`config.mk`:
```
export PLATFORM = asap7
export DESIGN_NAME = uart_alu_host
export DESIGN_NICKNAME = d
export VERILOG_FILES = /design/src/rtl/uart_alu_host.sv
export SDC_FILE = /design/constraint.sdc
export NUM_CORES = 1
export LEC_CHECK = 0
export ABC_AREA = 1
export BUFFER_PORTS_ARGS = -buffer_cell BUFx2_ASAP7_75t_R
export CAP_MARGIN = 20
export CORE_AREA = 0.5 0.5 14.4 14.6
export CORNER = BC
export DETAILED_ROUTE_END_ITERATION = 10
export DIE_AREA = 0 0 14.9 15.1
export PLACE_DENSITY = 0.71
export REMOVE_ABC_BUFFERS = 1
export SYNTH_ARGS = -nofsm -noshare
export SYNTH_HDL_FRONTEND = slang
export SYNTH_SLANG_ARGS = --single-unit
```
`constraint.sdc`:
```
# times in ps, capacitances in fF
create_clock -name i_Clock -period 650 [get_ports i_Clock]
set_input_delay 97.5 -clock i_Clock [delete_from_list [all_inputs] [get_ports i_Clock]]
set_output_delay 97.5 -clock i_Clock [all_outputs]
set_load 2 [all_outputs]
```
`src/rtl/uart_alu_host.sv`:
```
// Host side of the UART ALU link: sends A, B and OPCODE as three back-to-back 8N1
// frames, then waits for one result frame and reports done, timeout or framing error.
module uart_alu_host #(
    parameter int unsigned BITS           = 8,
    parameter int unsigned OPCODE         = 6,
    parameter int unsigned CLKS_PER_BIT   = 2604,
    parameter int unsigned TIMEOUT_CYCLES = 1000000
) (
    input  logic              i_Clock,
    input  logic              i_reset,
    input  logic              i_start,
    input  logic [BITS-1:0]   i_data_A,
    input  logic [BITS-1:0]   i_data_B,
    input  logic [OPCODE-1:0] i_data_OPCODE,
    input  logic              i_rx_data,
    output logic              o_tx_data,
    output logic              o_busy,
    output logic [BITS-1:0]   o_result,
    output logic              o_done,
    output logic              o_timeout,
    output logic              o_frame_err
);

    localparam int unsigned BYTE_W = 8;
    localparam int unsigned CNT_W  = $clog2(CLKS_PER_BIT + 1);
    localparam int unsigned TMO_W  = $clog2(TIMEOUT_CYCLES + 1);
    localparam int unsigned HALF   = CLKS_PER_BIT / 2;

    typedef enum logic [2:0] {IDLE, SEND_A, SEND_B, SEND_OP, WAIT_RES} state_t;
    typedef enum logic [1:0] {RX_IDLE, RX_START, RX_DATA, RX_STOP} rx_state_t;

    state_t              state, state_n;
    rx_state_t           rx_state, rx_state_n;

    logic [BYTE_W-1:0]   a_q, b_q, op_q, cur_byte;
    logic [9:0]          tx_frame;
    logic [3:0]          tx_bit, tx_bit_n, tx_bit_inc;
    logic [CNT_W-1:0]    tx_cnt, tx_cnt_n;
    logic [TMO_W-1:0]    tmo_cnt, tmo_cnt_n;
    logic                tx_n, done_n, tmo_n, ferr_n, load_c;
    logic [BITS-1:0]     result_n;
    logic                pend_vld, pend_vld_n, pend_ok, pend_ok_n;
    logic [BYTE_W-1:0]   pend_byte, pend_byte_n;

    logic                rx_s1, rx_s2, rx_s3;
    logic [CNT_W-1:0]    rx_cnt, rx_cnt_n;
    logic [2:0]          rx_bit, rx_bit_n;
    logic [BYTE_W-1:0]   rx_shift, rx_shift_n;

    logic                bit_end_c, frame_end_c, rx_done_c, tmo_fire_c;

    assign bit_end_c   = (tx_cnt == CNT_W'(CLKS_PER_BIT - 1));
    assign frame_end_c = bit_end_c && (tx_bit == 4'd9);
    assign tx_bit_inc  = tx_bit + 4'd1;
    assign tx_frame    = {1'b1, cur_byte, 1'b0};
    // Stop-bit sample cycle; rx_s2 holds the stop bit and rx_shift the full byte.
    assign rx_done_c   = (rx_state == RX_STOP) && (rx_cnt == CNT_W'(CLKS_PER_BIT - 1));
    // A byte finishing in the same cycle takes priority over the timeout.
    assign tmo_fire_c  = (state == WAIT_RES) && (tmo_cnt == TMO_W'(TIMEOUT_CYCLES - 1)) && !rx_done_c;

    always_comb begin
        case (state)
            SEND_A:  cur_byte = a_q;
            SEND_B:  cur_byte = b_q;
            default: cur_byte = op_q;
        endcase
    end

    always_ff @(posedge i_Clock or negedge i_reset) begin
        if (!i_reset) state <= IDLE;
        else          state <= state_n;
    end

    always_comb begin
        state_n     = state;
        tx_n        = o_tx_data;
        tx_bit_n    = tx_bit;
        tx_cnt_n    = tx_cnt;
        tmo_cnt_n   = '0;
        pend_vld_n  = pend_vld;
        pend_ok_n   = pend_ok;
        pend_byte_n = pend_byte;
        result_n    = o_result;
        done_n      = 1'b0;
        tmo_n       = 1'b0;
        ferr_n      = 1'b0;
        load_c      = 1'b0;
        case (state)
            IDLE: begin
                tx_n = 1'b1;
                if (i_start) begin
                    load_c     = 1'b1;
                    state_n    = SEND_A;
                    tx_bit_n   = '0;
                    tx_cnt_n   = '0;
                    tx_n       = 1'b0;
                    pend_vld_n = 1'b0;
                end
            end
            SEND_A, SEND_B, SEND_OP: begin
                tx_cnt_n = bit_end_c ? '0 : tx_cnt + 1'b1;
                if (bit_end_c && !frame_end_c) begin
                    tx_bit_n = tx_bit_inc;
                    tx_n     = tx_frame[tx_bit_inc];
                end
                // An early reply is held until the OP frame is fully on the line.
                if (state == SEND_OP && rx_done_c && !pend_vld) begin
                    pend_vld_n  = 1'b1;
                    pend_ok_n   = rx_s2;
                    pend_byte_n = rx_shift;
                end
                if (frame_end_c) begin
                    tx_bit_n = '0;
                    tx_n     = 1'b0;
                    case (state)
                        SEND_A: state_n = SEND_B;
                        SEND_B: state_n = SEND_OP;
                        default: begin
                            tx_n = 1'b1;
                            if (pend_vld || rx_done_c) begin
                                state_n    = IDLE;
                                pend_vld_n = 1'b0;
                                if (pend_vld ? pend_ok : rx_s2) begin
                                    done_n   = 1'b1;
                                    result_n = BITS'(pend_vld ? pend_byte : rx_shift);
                                end else begin
                                    ferr_n = 1'b1;
                                end
                            end else begin
                                state_n = WAIT_RES;
                            end
                        end
                    endcase
                end
            end
            WAIT_RES: begin
                tx_n = 1'b1;
                if (rx_done_c) begin
                    state_n = IDLE;
                    if (rx_s2) begin
                        done_n   = 1'b1;
                        result_n = BITS'(rx_shift);
                    end else begin
                        ferr_n = 1'b1;
                    end
                end else if (tmo_fire_c) begin
                    state_n = IDLE;
                    tmo_n   = 1'b1;
                end else begin
                    tmo_cnt_n = tmo_cnt + 1'b1;
                end
            end
            default: state_n = IDLE;
        endcase
    end

    always_ff @(posedge i_Clock or negedge i_reset) begin
        if (!i_reset) begin
            o_tx_data   <= 1'b1;
            o_busy      <= 1'b0;
            o_result    <= '0;
            o_done      <= 1'b0;
            o_timeout   <= 1'b0;
            o_frame_err <= 1'b0;
            tx_bit      <= '0;
            tx_cnt      <= '0;
            tmo_cnt     <= '0;
            pend_vld    <= 1'b0;
            pend_ok     <= 1'b0;
            pend_byte   <= '0;
            a_q         <= '0;
            b_q         <= '0;
            op_q        <= '0;
        end else begin
            o_tx_data   <= tx_n;
            o_busy      <= (state_n != IDLE);
            o_result    <= result_n;
            o_done      <= done_n;
            o_timeout   <= tmo_n;
            o_frame_err <= ferr_n;
            tx_bit      <= tx_bit_n;
            tx_cnt      <= tx_cnt_n;
            tmo_cnt     <= tmo_cnt_n;
            pend_vld    <= pend_vld_n;
            pend_ok     <= pend_ok_n;
            pend_byte   <= pend_byte_n;
            if (load_c) begin
                a_q  <= BYTE_W'(i_data_A);
                b_q  <= BYTE_W'(i_data_B);
                op_q <= BYTE_W'(i_data_OPCODE);
            end
        end
    end

    // Receiver: synchronizer plus previous-sample flop for falling-edge detection.
    always_ff @(posedge i_Clock or negedge i_reset) begin
        if (!i_reset) begin
            rx_s1    <= 1'b1;
            rx_s2    <= 1'b1;
            rx_s3    <= 1'b1;
            rx_state <= RX_IDLE;
            rx_cnt   <= '0;
            rx_bit   <= '0;
            rx_shift <= '0;
        end else begin
            rx_s1    <= i_rx_data;
            rx_s2    <= rx_s1;
            rx_s3    <= rx_s2;
            rx_state <= rx_state_n;
            rx_cnt   <= rx_cnt_n;
            rx_bit   <= rx_bit_n;
            rx_shift <= rx_shift_n;
        end
    end

    always_comb begin
        rx_state_n = rx_state;
        rx_cnt_n   = rx_cnt + 1'b1;
        rx_bit_n   = rx_bit;
        rx_shift_n = rx_shift;
        if (tmo_fire_c) begin
            rx_state_n = RX_IDLE;
            rx_cnt_n   = '0;
        end else begin
            case (rx_state)
                RX_IDLE: begin
                    rx_cnt_n = '0;
                    if (rx_s3 && !rx_s2) rx_state_n = RX_START;
                end
                RX_START: begin
                    if (rx_cnt == CNT_W'(HALF - 1)) begin
                        rx_cnt_n   = '0;
                        rx_bit_n   = '0;
                        rx_state_n = rx_s2 ? RX_IDLE : RX_DATA;
                    end
                end
                RX_DATA: begin
                    if (rx_cnt == CNT_W'(CLKS_PER_BIT - 1)) begin
                        rx_cnt_n   = '0;
                        rx_shift_n = {rx_s2, rx_shift[BYTE_W-1:1]};
                        rx_bit_n   = rx_bit + 3'd1;
                        if (rx_bit == 3'd7) rx_state_n = RX_STOP;
                    end
                end
                RX_STOP: begin
                    if (rx_done_c) begin
                        rx_cnt_n   = '0;
                        rx_state_n = RX_IDLE;
                    end
                end
                default: rx_state_n = RX_IDLE;
            endcase
        end
    end

endmodule

```
`asap7_excerpts/config.mk`:
```
# From asap7/config.mk (excerpt)
# The design's config.mk overrides what is set with ?=.
export DONT_USE_CELLS          = *x1p*_ASAP7* *xp*_ASAP7*
export DONT_USE_CELLS          += SDF* ICG*
export PLACE_DENSITY ?= 0.60
export MIN_ROUTING_LAYER       ?= M2
export MIN_CLK_ROUTING_LAYER   ?= M4
export MAX_ROUTING_LAYER       ?= M7
```
`asap7_excerpts/tech.lef`:
```
# From asap7/lef/asap7_tech_1x_201209.lef (excerpt)
LAYER M1
  TYPE ROUTING ;
  DIRECTION VERTICAL ;
  PITCH 0.036 ;
  WIDTH 0.018 ;
END M1
LAYER M2
  TYPE ROUTING ;
  DIRECTION HORIZONTAL ;
  WIDTH 0.018 ;
  PITCH 0.045 0.036 ;
END M2
LAYER M3
  TYPE ROUTING ;
  DIRECTION VERTICAL ;
  PITCH 0.036 ;
  WIDTH 0.018 ;
END M3
LAYER M4
  TYPE ROUTING ;
  DIRECTION HORIZONTAL ;
  PITCH 0.048 ;
  WIDTH 0.024 ;
END M4
LAYER M5
  TYPE ROUTING ;
  DIRECTION VERTICAL ;
  PITCH 0.048 ;
  WIDTH 0.024 ;
END M5
LAYER M6
  TYPE ROUTING ;
  DIRECTION HORIZONTAL ;
  PITCH 0.064 ;
  WIDTH 0.032 ;
END M6
LAYER M7
  TYPE ROUTING ;
  DIRECTION VERTICAL ;
  PITCH 0.064 ;
  WIDTH 0.032 ;
  TYPE ROUTING ;
  DIRECTION VERTICAL ;
END M7
# From asap7/lef/asap7sc7p5t_28_R_1x_220121a.lef (excerpt)
SITE asap7sc7p5t
  CLASS CORE ;
  SIZE 0.054 BY 0.270 ;
END asap7sc7p5t
```
`asap7_excerpts/setRC.tcl`:
```
# From asap7/setRC.tcl (excerpt)
# Resistance in kohm and capacitance in fF, per um of wire. Final timing uses extracted values instead.
set_layer_rc -layer M2 -resistance 4.62311E-02 -capacitance 1.84542E-01
set_layer_rc -layer M3 -resistance 3.63251E-02 -capacitance 1.53955E-01
set_layer_rc -layer M4 -resistance 2.03083E-02 -capacitance 1.89434E-01
set_layer_rc -layer M5 -resistance 1.93005E-02 -capacitance 1.71593E-01
set_layer_rc -layer M6 -resistance 1.18619E-02 -capacitance 1.76146E-01
set_layer_rc -layer M7 -resistance 1.25311E-02 -capacitance 1.47030E-01
set_wire_rc -signal -resistance 3.23151E-02 -capacitance 1.73323E-01
set_wire_rc -clock -resistance 5.13971E-02 -capacitance 1.44549E-01
```
`asap7_excerpts/cells.lib`:
```
/* Excerpt of the cell library that the flow read, with its values unchanged. Cells: for some kinds
   of gate, the type with the most instances after synthesis of run 1. It also covers part of the
   worst setup path after layout of run 1. Some of that path's arcs have their delay table, with
   only the index points near the path's slews and loads. Of an arc's conditions, only those that
   set its delay on the path are kept. All files have the units and conditions of the first.
   Everything else is left out. */
/* asap7/lib/NLDM/asap7sc7p5t_AO_RVT_FF_nldm_211120.lib.gz */
library (asap7sc7p5t_AO_RVT_FF_nldm_211120) {
  delay_model : table_lookup;
  capacitive_load_unit (1,ff);
  leakage_power_unit : "1pW";
  time_unit : "1ps";
  voltage_unit : "1V";
  input_threshold_pct_fall : 50;
  input_threshold_pct_rise : 50;
  nom_temperature : 0;
  nom_voltage : 0.77;
  output_threshold_pct_fall : 50;
  output_threshold_pct_rise : 50;
  slew_lower_threshold_pct_fall : 10;
  slew_lower_threshold_pct_rise : 10;
  slew_upper_threshold_pct_fall : 90;
  slew_upper_threshold_pct_rise : 90;
  operating_conditions (PVT_0P77V_0C) {
    process : 1;
    temperature : 0;
    voltage : 0.77;
  }
  lu_table_template (delay_template_7x7_x1) {
    variable_1 : input_net_transition;
    variable_2 : total_output_net_capacitance;
  }
  cell (AO21x1_ASAP7_75t_R) {
    area : 0.08748;
    pin (Y) {
      direction : output;
      function : "(A1 * A2) + (B)";
      timing () {
        related_pin : "A2";
        timing_sense : positive_unate;
        timing_type : combinational;
        cell_rise (delay_template_7x7_x1) {
          index_1 ("20, 40");
          index_2 ("0.72, 1.44");
          values ( \
            "15.9433, 18.2661", \
            "18.6427, 20.9522" \
          );
        }
      }
      timing () {
        related_pin : "B";
        timing_sense : positive_unate;
        timing_type : combinational;
        when : "(!A1 * A2)";
        cell_fall (delay_template_7x7_x1) {
          index_1 ("20, 40, 80");
          index_2 ("2.88, 5.76, 11.52");
          values ( \
            "24.1997, 31.1317, 44.5267", \
            "27.5874, 34.5734, 48.0512", \
            "32.6428, 39.769, 53.2913" \
          );
        }
      }
    }
    pin (A1) {
      direction : input;
      capacitance : 0.620008;
      rise_capacitance : 0.620008;
      fall_capacitance : 0.611597;
    }
    pin (A2) {
      direction : input;
      capacitance : 0.634173;
      rise_capacitance : 0.634173;
      fall_capacitance : 0.634001;
    }
    pin (B) {
      direction : input;
      capacitance : 0.634463;
      rise_capacitance : 0.626818;
      fall_capacitance : 0.634463;
    }
  }
}
/* asap7/lib/NLDM/asap7sc7p5t_INVBUF_RVT_FF_nldm_220122.lib.gz */
library (asap7sc7p5t_INVBUF_RVT_FF_nldm_211120) {
  lu_table_template (delay_template_7x7_x1) {
    variable_1 : input_net_transition;
    variable_2 : total_output_net_capacitance;
  }
  cell (INVx1_ASAP7_75t_R) {
    area : 0.04374;
    leakage_power () {
      value : 32.6162;
    }
    pin (Y) {
      direction : output;
      function : "!A";
      timing () {
        related_pin : "A";
        timing_sense : negative_unate;
        timing_type : combinational;
        cell_rise (delay_template_7x7_x1) {
          index_1 ("10, 20, 40, 80, 160");
          index_2 ("2.88, 5.76, 11.52, 23.04");
          values ( \
            "12.5882, 20.1878, 35.2695, 65.3812", \
            "16.0743, 23.6779, 38.7117, 68.7532", \
            "21.4407, 30.6086, 45.8807, 76.0423", \
            "28.861, 41.2033, 59.6935, 89.9615", \
            "39.0587, 55.8996, 80.5968, 117.616" \
          );
        }
      }
    }
    pin (A) {
      direction : input;
      capacitance : 0.683716;
      rise_capacitance : 0.683678;
      fall_capacitance : 0.683716;
    }
  }
  cell (INVx3_ASAP7_75t_R) {
    area : 0.0729;
    pin (Y) {
      direction : output;
      function : "!A";
      timing () {
        related_pin : "A";
        timing_sense : negative_unate;
        timing_type : combinational;
        cell_fall (delay_template_7x7_x1) {
          index_1 ("20, 40, 80, 160");
          index_2 ("1.44, 2.88, 5.76");
          values ( \
            "6.05869, 8.23703, 11.5694", \
            "7.5174, 10.3766, 14.8628", \
            "9.16174, 12.9761, 18.9832", \
            "10.7417, 15.8353, 23.78" \
          );
        }
      }
    }
    pin (A) {
      direction : input;
      capacitance : 1.95945;
      rise_capacitance : 1.95867;
      fall_capacitance : 1.95945;
    }
  }
}
/* asap7/lib/NLDM/asap7sc7p5t_SIMPLE_RVT_FF_nldm_211120.lib.gz */
library (asap7sc7p5t_SIMPLE_RVT_FF_nldm_250407) {
  lu_table_template (delay_template_7x7) {
    variable_1 : input_net_transition;
    variable_2 : total_output_net_capacitance;
  }
  cell (AND2x2_ASAP7_75t_R) {
    area : 0.08748;
    pin (Y) {
      direction : output;
      function : "(A * B)";
      timing () {
        related_pin : "B";
        timing_sense : positive_unate;
        timing_type : combinational;
        cell_rise (delay_template_7x7) {
          index_1 ("5, 10, 20");
          index_2 ("1.44, 2.88");
          values ( \
            "14.5526, 17.064", \
            "16.0074, 18.5079", \
            "18.674, 21.1732" \
          );
        }
      }
    }
    pin (A) {
      direction : input;
      capacitance : 0.565527;
      rise_capacitance : 0.565527;
      fall_capacitance : 0.554236;
    }
    pin (B) {
      direction : input;
      capacitance : 0.577011;
      rise_capacitance : 0.576139;
      fall_capacitance : 0.577011;
    }
  }
  cell (NAND2x1_ASAP7_75t_R) {
    area : 0.08748;
    cell_leakage_power : 73.0228;
    leakage_power () {
      value : 73.0228;
    }
    pin (Y) {
      direction : output;
      function : "(!A) + (!B)";
    }
    pin (A) {
      direction : input;
      capacitance : 1.07898;
      rise_capacitance : 1.07898;
      fall_capacitance : 1.04531;
    }
    pin (B) {
      direction : input;
      capacitance : 1.08055;
      rise_capacitance : 1.07894;
      fall_capacitance : 1.08055;
    }
  }
  cell (NOR2x1_ASAP7_75t_R) {
    area : 0.08748;
    pin (Y) {
      direction : output;
      function : "(!A * !B)";
      timing () {
        related_pin : "B";
        timing_sense : negative_unate;
        timing_type : combinational;
        cell_fall (delay_template_7x7) {
          index_1 ("80, 160");
          index_2 ("5.76, 11.52");
          values ( \
            "37.1815, 54.4579", \
            "48.4299, 71.3225" \
          );
        }
      }
    }
    pin (A) {
      direction : input;
      capacitance : 1.08944;
      rise_capacitance : 1.05275;
      fall_capacitance : 1.08944;
    }
    pin (B) {
      direction : input;
      capacitance : 1.10419;
      rise_capacitance : 1.10419;
      fall_capacitance : 1.10223;
    }
  }
}
/* asap7/lib/NLDM/asap7sc7p5t_SEQ_RVT_FF_nldm_220123.lib */
library (asap7sc7p5t_SEQ_RVT_FF_nldm_220123) {
  lu_table_template (delay_template_7x7) {
    variable_1 : input_net_transition;
    variable_2 : total_output_net_capacitance;
  }
  cell (DFFASRHQNx1_ASAP7_75t_R) {
    area : 0.37908;
    leakage_power () {
      value : 190.671;
    }
    pin (QN) {
      direction : output;
      function : "IQN";
      timing () {
        related_pin : "CLK";
        timing_sense : non_unate;
        timing_type : rising_edge;
        cell_rise (delay_template_7x7) {
          index_1 ("20, 40");
          index_2 ("2.88, 5.76, 11.52");
          values ( \
            "50.5411, 60.2201, 76.7139", \
            "54.4694, 64.1477, 80.6348" \
          );
        }
      }
    }
    pin (CLK) {
      direction : input;
      capacitance : 0.503152;
      rise_capacitance : 0.503152;
      fall_capacitance : 0.502958;
    }
    pin (D) {
      direction : input;
      capacitance : 0.623429;
      rise_capacitance : 0.623429;
      fall_capacitance : 0.620511;
    }
    pin (RESETN) {
      direction : input;
      capacitance : 0.802909;
      rise_capacitance : 0.802909;
      fall_capacitance : 0.800303;
    }
    pin (SETN) {
      direction : input;
      capacitance : 1.16446;
      rise_capacitance : 1.16211;
      fall_capacitance : 1.16446;
    }
    ff (IQN,IQNN) {
      clear : "!SETN";
      clocked_on : "CLK";
      next_state : "!D";
      preset : "!RESETN";
    }
  }
}
```
=== Word-level counts from Yosys, hierarchy flattened ===
Cells that the tools add are included.
Widths: inputs -> output; s select.

* Bits of input ports: 26
* Register bits after elaboration: 112

* Bitwise operators: 1
* Mux-type cells: 75
* Reduce and logical (&&, ||, !) cells: 30
* $lt $le $gt $ge: 1
* Eq/ne operators: 28
* Add/sub/neg operators: 5

{| class="wikitable"
|+ Operators by type and width
! operator !! number
|-
| $mux 12 || 6
|-
| $mux 20 || 3
|-
| $mux 8 || 7
|-
| $pmux 12 s4 || 1
|-
| $pmux 8 s2 || 2
|-
| $mux 1 || 28
|-
| $add 12x1->12 const B || 2
|-
| $eq 12x12->1 const B || 2
|-
| $pmux 12 s2 || 1
|-
| $mux 3 || 7
|-
| $add 20x1->20 const B || 1
|-
| $eq 20x20->1 const B || 1
|-
| $ne 2x2->1 const B || 9
|-
| $ne 3x3->1 const B || 6
|-
| $mux 2 || 7
|-
| $eq 12x11->1 const B || 1
|-
| $mux 4 || 3
|-
| $pmux 3 s2 || 2
|-
| $pmux 3 s3 || 1
|-
| $logic_and 1x1->1 || 8
|-
| $pmux 2 s4 || 1
|-
| $pmux 4 s2 || 1
|-
| $reduce_and 7->1 || 1
|-
| $eq 3x2->1 const B || 2
|-
| 24 further kinds || 37
|}

=== Logic depth before layout (Yosys ltp) ===
Gate-level depths: netlist of run 1.

* Depth in word-level cells: 9
* Mapped depth: 11

=== Worst setup path before layout of run 1 ===
OpenSTA, ideal clock, no wires.

* Path kind: flip-flop to flip-flop
* Start point: reg tmo_cnt[0]
* End point: reg rx_shift[4]
* Buffers on the path: 1
* Slack: 427.8 ps
* Data arrival time: 207.4 ps
* Cell stages (with the launch flop): 10
* Cells stage by stage: DFFASRHQNx1 NOR2x2 AND3x1 AND3x4 NAND2x2 INVx3 AOI21x1 BUFx6f NOR2x1 AO21x1

* Word-level cells in the longest chain between the ends: 5

{| class="wikitable"
|+ Ends and longest elaborated chain
! element !! RTL line !! text
|-
| start, declared || 39 || <nowiki>logic [TMO_W-1:0] tmo_cnt, tmo_cnt_n;</nowiki>
|-
| start signal, assigned || 183 || <nowiki>tmo_cnt <= tmo_cnt_n;</nowiki>
|-
| $eq 20x20->1 || 59 || <nowiki>assign tmo_fire_c = (state == WAIT_RES) && (tmo_cnt == TMO_W'(TIMEOUT_CYCLES - 1)) && !rx_done_c;</nowiki>
|-
| $logic_and 1x1->1 (2 in a row) || 59 ||
|-
| $not 1->1 (no line) || n/a ||
|-
| $reduce_and 3->1 (no line) || n/a ||
|-
| end signal, assigned || 212 || <nowiki>rx_shift <= rx_shift_n;</nowiki>
|-
| end, declared || 48 || <nowiki>logic [BYTE_W-1:0] rx_shift, rx_shift_n;</nowiki>
|}

No other way between the ends.
A chain may end at the register's enable or synchronous reset.

=== Worst setup path in the final report of run 1 ===
* Start point: reg state[2]
* End point: reg tx_cnt[9]

* Word-level cells in the longest chain between the ends: 4

{| class="wikitable"
|+ Ends and longest elaborated chain
! element !! RTL line !! text
|-
| start, declared || 32 || <nowiki>state_t state, state_n;</nowiki>
|-
| start signal, assigned || 71 || <nowiki>else state <= state_n;</nowiki>
|-
| $eq 3x2->1 or $eq 3x1->1 (tied branches) || 88 || <nowiki>case (state)</nowiki>
|-
| $reduce_or 3->1 || 88 ||
|-
| $reduce_bool 2->1 (no line) || n/a ||
|-
| $reduce_and 2->1 (no line) || n/a ||
|-
| end signal, assigned || 182 || <nowiki>tx_cnt <= tx_cnt_n;</nowiki>
|-
| end, declared || 38 || <nowiki>logic [CNT_W-1:0] tx_cnt, tx_cnt_n;</nowiki>
|}

Parallel ways exist; a longest one is shown, timed or not.

=== The excerpt's cells in the synthesized netlist of run 1 ===
{| class="wikitable"
|+ Instances and area
! cell !! number !! area (um2)
|-
| DFFASRHQNx1 || 112 || 42.457
|-
| INVx1 || 110 || 4.811
|-
| NAND2x1 || 97 || 8.486
|-
| NOR2x1 || 78 || 6.823
|-
| AO21x1 || 59 || 5.161
|-
| AND2x2 || 24 || 2.100
|-
| INVx3 || 3 || 0.219
|-
| types not in the excerpt (28) || 224 || 25.078
|-
| all cells || 707 || 95.134
|}

=== Slew, load and delay along the final worst setup path of run 1 ===
Extracted parasitics: loads include the wires, and delays are computed at the effective capacitance, not at the whole load.

* Path kind: flip-flop to flip-flop
* Launch clock arrival: 49.3 ps

{| class="wikitable"
|+ Arc by arc
! cell !! pins !! edge in and out !! input wire delay (ps) !! slew at the input (ps) !! fanout !! output load (fF) !! cell delay (ps) !! arrival at the output (ps)
|-
| DFFASRHQNx1 || CLK to QN || rise to rise || 0.0 || 22.6 || 6 || 7.55 || 65.4 || 114.8
|-
| INVx3 || A to Y || rise to fall || 0.5 || 55.9 || 6 || 4.78 || 14.6 || 129.9
|-
| AO21x1 || B to Y || fall to fall || 0.2 || 20.3 || 7 || 5.96 || 31.2 || 161.3
|-
| INVx1 || A to Y || fall to rise || 1.0 || 34.6 || 13 || 13.10 || 47.4 || 209.7
|-
| NOR2x1 || B to Y || rise to fall || 1.3 || 84.7 || 12 || 9.02 || 46.6 || 257.7
|-
| INVx1 || A to Y || fall to rise || 2.4 || 66.4 || 3 || 3.23 || 27.6 || 287.7
|-
| AO21x1 || A2 to Y || rise to rise || 0.1 || 34.9 || 1 || 0.59 || 17.5 || 305.4
|-
| AND2x2 || B to Y || rise to rise || 0.0 || 7.5 || 1 || 0.86 || 14.3 || 319.7
|}

* Data arrival time: 319.8 ps
* Data required time: 690.0 ps
* Slack: 370.2 ps

==> results of run 1 <==
[layer usage]
layer	track usage (%)	part of all wire, %	vias up
M2	21.0	42	3424
M1	-	-	2438
M3	16.7	49	230
M7	0	0	-
M5	2.62	2.3	0
M6	0	0	0
M4	1.77	6.2	38
[worst register-to-register path: cells and delay by family (launching register included)]
family                 cells  stage delay, ps
buffers and inverters      3              94
AOI/OAI and AO/OA          2              49
and+or+nand+nor            2              62
DFF                        1              65
[report_power, final]
part / internal, mW / switching (mW)
Clock: 0.0437 / 0.0891
Combinational: 0.0217 / 0.0414
Sequential: 0.171 / 0.00750
Total: 0.236 / 0.138
[placed cells by master (no fill, tap or decap), types with 3 or more instances in the layout]
cell type      n
AND2x2        24
AND2x4         4
AND3x1        53
AND4x1         9
AO21x1        59
AO32x1         8
AOI21x1       13
BUFx2         40
BUFx4          9
DFFASRHQNx1  112
INVx1        110
INVx2          4
INVx3          4
NAND2x1       97
NAND2x2        4
NAND3x1       17
NOR2x1        78
NOR2x2         6
NOR3x1         3
OA21x2        27
OAI21x1       26
OR4x1         11
TIEHIx1      112
XOR2x2         3
[worst paths after layout]
| kind | slack, ps | from | cells past startpoint | endpoint |
|---|---|---|---|---|
| max | 370 | state[2]$_DFF_PN0_ | 7 | tx_cnt[9]$_DFFE_PN0P_ |
| min | 31 | rx_s1$_DFF_PN1_ | 1 | rx_s2$_DFF_PN1_ |
| max reg2reg | 370 | state[2]$_DFF_PN0_ | 7 | tx_cnt[9]$_DFFE_PN0P_ |
| min reg2reg | 31 | rx_s1$_DFF_PN1_ | 1 | rx_s2$_DFF_PN1_ |
| max in group asynchronous | 455 | i_reset | 2 | rx_s1$_DFF_PN1_ |
| min in group asynchronous | 76 | i_reset | 1 | rx_shift[5]$_DFFE_PN0P_ |
[sequential cells by signal, summed over array words and instances, names as in the netlist, 2 cells and up]
name,count
a_q,8
b_q,8
o_result,8
op_q,6
pend_byte,8
rx_bit,3
rx_cnt,12
rx_shift,8
rx_state,2
state,3
tmo_cnt,20
tx_bit,4
tx_cnt,12
[cells by family (layout without fill, tap and decap cells)]
group,after synthesis,in the layout
simple gates,316,316
buf+inv,138,174
compound gates,137,137
flops,112,112
xor+xnor,3,3
other cells,1,112
[final cells by class]
type | instances | area, sq um | share of cell area [%]
multi-input cells | 456 | 45.5 | 42.9
flip-flops and latches | 112 | 42.5 | 40.0
inverters | 117 | 5.26 | 4.96
tie cells | 112 | 4.90 | 4.61
repair buffers | 41 | 3.21 | 3.02
well taps | 104 | 3.03 | 2.86
clock buffers | 11 | 1.06 | 1.00
clock inverters | 5 | 0.714 | 0.673
==> metrics.cfg, run 1 <==
[outcome]
outcome = finished, final reports clean

[routing]
antenna_left = 0
dr.pass1.iters = 3
viasPerCell = 6.40
dr_wl_m3_microns = 735
wl_m4_microns = 93
drcViolationCount = 0
first_iter_violations = 132
routedWlPerCell_microns = 1.57
finalWirelength_mm = 1.50
num_vias = 6130
wl_m2_microns = 639

[sta]
worstMarginPinSlew_ps = 232
setup_tns_ps = 0
skew_ps = 4.05
fin_ws_ps = 370
finalSetupViolCount = 0
holdWs_ps = 31.2
period_share_pct = 43.0
max_slew_margin_pct = 27.4
hold_viol_final = 0
rsz0062_at_grt = no
finalMaxSlewViolations = 0
fin_crit_ps = 280
fmax_ghz = 3.57

[cts]
clk-insertion-delay-late_ps = 51
numCtsBuffers = 9
numClockSinks = 112
postCtsSetupBuffers = 0
cts-root-buf = BUFx4
clock_path_buffers = 2
cts_hold_buf = 0
cts.repair.resized = 0
cts_tree = done
htreeDepth = 3
path_clk_slew_ps = 23

[logic_synthesis]
yosysTopAreaCellShare_pct = 44.6
synth_adder_area_share_pct = 0
synth_top_area_cell = DFFASRHQNx1
ys_top_cells_by_count = 112 x DFFASRHQNx1, 110 x INVx1, 97 x NAND2x1
yosysSeqAreaShare_pct = 44.6
synth.cell_area_sq_um = 95.1
ys_ff_latch = 112
ys_warn_count = 1
synth-xor-area-share_pct = 0.506
synth.distinct_cells = 35
synthSimpleGateAreaFrac_pct = 32.6
yosys.cell_count.top_type = DFFASRHQNx1
syn-instance-count = 707
synth.avg_cell_area_sq_um = 0.135
synth_area_leaders = DFFASRHQNx1 45%, NAND2x1 8.9%, NOR2x1 7.2%
synth_compound_area_share_pct = 14.7
synth-main-ff-cell = DFFASRHQNx1
synth_comb_area_leader = simple AND/OR/NAND/NOR gates
async_flop_share_pct = 100

[setup_path]
cp_slowest_cell = DFFASRHQNx1
path_class = reg2reg
cp_top_family = buffers and inverters
cp_max_fo = 13
startpoint_type = register
cp.buffers_inverters = 3
crit_path_end_kind = register
crit_arrival_ps = 320
max_stage_delay_ps = 65
crit_path_cell_trace = INVx3 -> AO21x1 -> INVx1 -> NOR2x1 -> INVx1 -> AO21x1 -> AND2x2
cp.required_ps = 690

[grt]
grt_pass1_wl_mm = 2.55
grtUsageTotal_pct = 8.55
globalRouteOverflowTotal = 0
grt_max_degree = 62
grt_pass1_vias = 5670

[cells_and_area]
num-fill-cells = 1114
nets = 875
post-route-util_pct = 54.7
drive_gt1_share_pct = 16.3
area_growth_pct = 11.6
fin_area_sq_um = 106
antenna_cells = 0
fin_cells = 958

[floorplanning]
die_area_sq_um = 225
start_util_pct = 49.0
die_w_microns = 14.9
std_cell_rows = 52
core-area_sq_um = 194
die_h_microns = 15.1
pin_count = 39

[placed_design]
io_buffer_count = 38
gp_congestion = 0.552
dpl-instance-area_sq_um = 104
dp_slack_ps = 350
dp_cells = 941
hpwl_mm = 1.14

[worst_hold_path]
min_path_type = reg2reg

[power]
peakVddDrop_mv = 1.21
power_uw = 374
powerDensity_nw_per_um2 = 3530
p_leak_nw = 53.7

[flow_run]
max_cap_violations = 0

(Power assumes the default switching activity.)
==> run 2: changes to the inputs <==
Clock period 650 ps to 280 ps, I/O delays scaled along.
==> metrics.cfg, run 2 (same netlist as run 1, synthesis figures left out) <==
[cts]
numClockSinks = 112
clock_path_buffers = 2
numCtsBuffers = 9
clk-insertion-delay-late_ps = 51
htreeDepth = 3
cts_hold_buf = 2
cts.repair.resized = 0
cts-root-buf = BUFx4
postCtsSetupBuffers = 0
path_clk_slew_ps = 22
cts_tree = done

[routing]
wl_m2_microns = 640
dr_wl_m3_microns = 787
num_vias = 6238
viasPerCell = 6.39
finalWirelength_mm = 1.57
antenna_left = 0
dr.pass1.iters = 4
routedWlPerCell_microns = 1.61
first_iter_violations = 129
wl_m4_microns = 112
drcViolationCount = 0

[power]
p_clk_share_pct = 35.6
peakVddDrop_mv = 2.59
combPwrFrac_pct = 17.4
p_sw_uw = 305
p_leak_nw = 54.6
switching_share_pct = 34.7
power_frac_seq_pct = 47.0
powerDensity_nw_per_um2 = 8190
p_int_uw = 574

[grt]
grt_pass1_wl_mm = 2.64
grt_pass1_vias = 5778
grtUsageTotal_pct = 8.97
globalRouteOverflowTotal = 0
grt_max_degree = 28

[setup_path]
worstSetupEndpoint = o_result[6]$_DFFE_PN0P_
cp_slowest_cell = DFFASRHQNx1
cpMostUsedCell = NAND2x1
crit_start = state[2]$_DFF_PN0_
reg2regPathDepth = 7
r2r-end = o_result[6]$_DFFE_PN0P_
cp.required_ps = 326
crit_path_end_kind = register
startpoint_type = register
crit_cells = 7
r2r_slack_ps = 37
cp.buffers_inverters = 2
rr_startpoint = state[2]$_DFF_PN0_
path_class = reg2reg
cp_max_fo = 13
cp_top_family = simple AND/OR/NAND/NOR gates
max_stage_delay_ps = 65
crit_arrival_ps = 289
crit_path_cell_trace = INVx3 -> AO21x1 -> INVx1 -> NAND3x2 -> NAND2x2 -> NAND2x1 -> NAND2x1

[floorplanning]
die_w_microns = 14.9
pin_count = 39
die_h_microns = 15.1
core-area_sq_um = 194
std_cell_rows = 52
start_util_pct = 49.0
die_area_sq_um = 225

[placed_design]
dp_cells = 950
dp_slack_ps = 42.1
io_buffer_count = 38
gp_congestion = 0.558
hpwl_mm = 1.21

[sta]
finalSetupViolCount = 0
rsz0062_at_grt = no
skew_ps = 4.43
worstMarginPinSlew_ps = 110
fin_ws_ps = 37.4
period_share_pct = 86.6
fin_crit_ps = 243
hold_viol_final = 0
max_slew_margin_pct = 65.5
finalMaxSlewViolations = 0
fmax_ghz = 4.12
setup_tns_ps = 0

[outcome]
outcome = finished, final reports clean

[worst_hold_path]
min_path_type = in2async

[cells_and_area]
drive_gt1_share_pct = 18.0
antenna_cells = 0
largest_register = tmo_cnt
fin_cells = 976
reg_top3 = tmo_cnt (20), rx_cnt (12), tx_cnt (12)
nets = 894
largest_reg_flops = 20
final_cell_mix = 112 x DFFASRHQNx1, 112 x TIEHIx1, 110 x INVx1
area_growth_pct = 12.9

[flow_run]
max_cap_violations = 0

run 2: per-stage QoR:
step | utilization [%] | power, mW | area [sq um] | hold WS, ps
after CTS | 55.0 | 0.884 | 107 | 1.13
final | 55.3 | 0.879 | 107 | 2.79
after floorplan | - | 0.541 | 98.2 | 16.2
after global routing | 55.3 | 0.910 | 107 | 0.156
after global placement | 54.1 | 0.575 | 105 | 32.4
after detailed placement | 54.1 | 0.575 | 105 | 32.3
run 2: power groups by stage:
stage                     combinational [mW]  sequential (mW)  clock [mW]
after floorplan                        0.117            0.424           0
after global placement                 0.149            0.426           0
after detailed placement               0.149            0.426           0
after CTS                              0.150            0.413       0.321
after global routing                   0.161            0.414       0.335
final                                  0.153            0.413       0.313
run 2: how the worst min path moves through the flow:
| stage | slack [ps] | endpoint | cells after the start | from |
|---|---|---|---|---|
| finish | 3 | pend_byte[3]$_DFFE_PN0P_ | 1 | i_reset |
| global route | 0.2 | b_q[4]$_DFFE_PN0P_ | 2 | i_data_B[4] |
| CTS | 1 | a_q[1]$_DFFE_PN0P_ | 2 | i_data_A[1] |
| detailed placement | 32 | rx_s2$_DFF_PN1_ | 1 | rx_s1$_DFF_PN1_ |
| global placement | 32 | rx_s2$_DFF_PN1_ | 1 | rx_s1$_DFF_PN1_ |
| floorplan | 16 | o_tx_data$_DFFE_PN1P_ | 0 | i_reset |
run 2: layer usage:
metal / vias up / GRT usage [%] / share of wire, %
M7: - / 0 / 0
M3: 261 / 18.1 / 50
M1: 2475 / - / -
M5: 0 / 2.38 / 2.0
M2: 3463 / 21.8 / 41
M6: 0 / 0 / 0
M4: 39 / 1.61 / 7.1
run 2: final cells by class:
| type | count | area (sq um) |
|---|---|---|
| flip-flops and latches | 112 | 42.5 |
| clock buffers | 13 | 1.41 |
| repair buffers | 60 | 4.59 |
| clock inverters | 2 | 0.175 |
| well taps | 104 | 3.03 |
| fillers | 1069 | 86.7 |
| tie cells | 112 | 4.90 |
| inverters | 117 | 5.26 |
| multi-input cells | 456 | 45.5 |
run 2: worst register-to-register path, stage by stage (launching register included):
cell and delay [ps]:
DFFASRHQNx1 65, INVx3 18, AO21x1 17, INVx1 34
NAND3x2 51, NAND2x2 31, NAND2x1 18, NAND2x1 8
==> run 3: changes to the inputs <==
Settings changed: CTS_BUF_LIST from default to BUFx8_ASAP7_75t_R.
==> metrics.cfg, run 3 (same netlist as run 1, synthesis figures left out) <==
[outcome]
outcome = finished, final reports clean

[routing]
first_iter_violations = 146
finalWirelength_mm = 1.57
viasPerCell = 6.45
num_vias = 6231
drcViolationCount = 0
antenna_left = 0
dr.pass1.iters = 3
routedWlPerCell_microns = 1.62

[floorplanning]
die_w_microns = 14.9
core-area_sq_um = 194
die_area_sq_um = 225
start_util_pct = 49.0
pin_count = 39
die_h_microns = 15.1
std_cell_rows = 52

[power]
p_clk_share_pct = 40.2
switching_share_pct = 32.9
powerDensity_nw_per_um2 = 8810
power_frac_seq_pct = 44.0
p_int_uw = 635
power_uw = 945
combPwrFrac_pct = 15.8
p_sw_uw = 311
p_leak_nw = 54.8
peakVddDrop_mv = 3.02

[setup_path]
startpoint_type = register
cp.buffers_inverters = 2
crit_arrival_ps = 280
max_stage_delay_ps = 63
cp_slowest_cell = DFFASRHQNx1
cp.required_ps = 318
crit_path_cell_trace = INVx3 -> AO21x1 -> INVx1 -> NAND3x2 -> NAND2x2 -> NAND2x1 -> NAND2x1
cp_top_family = simple AND/OR/NAND/NOR gates
cpMostUsedCell = NAND2x1
crit_path_end_kind = register
path_class = reg2reg
cp_max_fo = 13

[sta]
fin_ws_ps = 37.8
fmax_ghz = 4.13
fin_crit_ps = 242
hold_viol_final = 0
setup_tns_ps = 0
rsz0062_at_grt = no
max_slew_margin_pct = 65.1
skew_ps = 3.12
period_share_pct = 86.5
finalMaxSlewViolations = 0
finalSetupViolCount = 0
worstMarginPinSlew_ps = 112

[cts]
path_clk_slew_ps = 16
cts-root-buf = BUFx8
numClockSinks = 112
htreeDepth = 3
cts_tree = done
numCtsBuffers = 9
clk-insertion-delay-late_ps = 43
clock_path_buffers = 2

[grt]
globalRouteOverflowTotal = 0
grt_max_degree = 28
grt_pass1_vias = 5768
grtUsageTotal_pct = 8.91
grt_pass1_wl_mm = 2.63

[cells_and_area]
nets = 884
fin_cells = 966
largest_register = tmo_cnt
area_growth_pct = 12.7
antenna_cells = 0
fin_area_sq_um = 107
reg_top3 = tmo_cnt (20), rx_cnt (12), tx_cnt (12)
largest_reg_flops = 20
final_cell_mix = 112 x INVx1, 112 x DFFASRHQNx1, 112 x TIEHIx1
drive_gt1_share_pct = 16.8

[flow_run]
max_cap_violations = 0

[placed_design]
gp_congestion = 0.558
dp_cells = 950
io_buffer_count = 38
hpwl_mm = 1.21
dp_slack_ps = 42.1
dpl-instance-area_sq_um = 105

[worst_hold_path]
min_path_type = in2reg

==> run 3: cell types whose count changed in the layout (fill, tap and decap cells not counted), sizes merged <==
cell and delta:
INV +2, BUF -12
==> run 3: power by group through the flow <==
| stage | sequential (mW) | clock, mW | combinational [mW] |
|---|---|---|---|
| floorplan | 0.424 | 0 | 0.117 |
| global placement | 0.426 | 0 | 0.149 |
| detailed placement | 0.426 | 0 | 0.149 |
| CTS | 0.416 | 0.388 | 0.150 |
| global route | 0.416 | 0.401 | 0.158 |
| finish | 0.415 | 0.380 | 0.150 |
==> run 3: final timing paths <==
check,from,to,slack [ps],cells past startpoint
max in group asynchronous,i_reset,rx_s1$_DFF_PN1_,194,2
setup / recovery,state[2]$_DFF_PN0_,o_result[6]$_DFFE_PN0P_,38,7
min in group asynchronous,i_reset,rx_shift[6]$_DFFE_PN0P_,11,1
hold / removal,i_rx_data,rx_s1$_DFF_PN1_,8,2
hold reg to reg,rx_s1$_DFF_PN1_,rx_s2$_DFF_PN1_,32,1
setup reg to reg,state[2]$_DFF_PN0_,o_result[6]$_DFFE_PN0P_,38,7
==> run 3: per-stage QoR <==
| step | hold WS [ps] | utilization [%] |
|---|---|---|
| 6_report | 8.22 | 55.3 |
| 2_1_floorplan | 16.2 | - |
| 4_1_cts | 6.98 | 55.3 |
| 5_1_grt | 6.33 | 55.3 |
| 3_3_place_gp | 32.4 | 54.1 |
| 3_5_place_dp | 32.3 | 54.1 |
==> run 3: final cells by class <==
class / count / area (sq um)
Multi-Input combinational cell: 456 / 45.5
Tap cell: 104 / 3.03
Tie cell: 112 / 4.90
Inverter: 117 / 5.26
Sequential cell: 112 / 42.5
Clock inverter: 4 / 0.262
Fill cell: 1061 / 86.9
Clock buffer: 11 / 1.92
Timing Repair Buffer: 50 / 3.86
==> run 3: layer usage <==
metal  global-route usage [%]  up-vias  routed length [microns]
M7                          0        -                        0
M3                       18.0      262                      788
M5                       2.22        0                       28
M4                       1.61       36                      107
M6                          0        0                        0
M2                       21.7     3478                      641
M1                          -     2455                        -
==> run 3: timing repair <==
action | in CTS | in global routing
setup buffers | 0 | 0
setup endpoints to repair | 0 | 0
hold endpoints to repair | 1 | 0
gates resized for setup | 0 | 0
hold buffers | 1 | 0
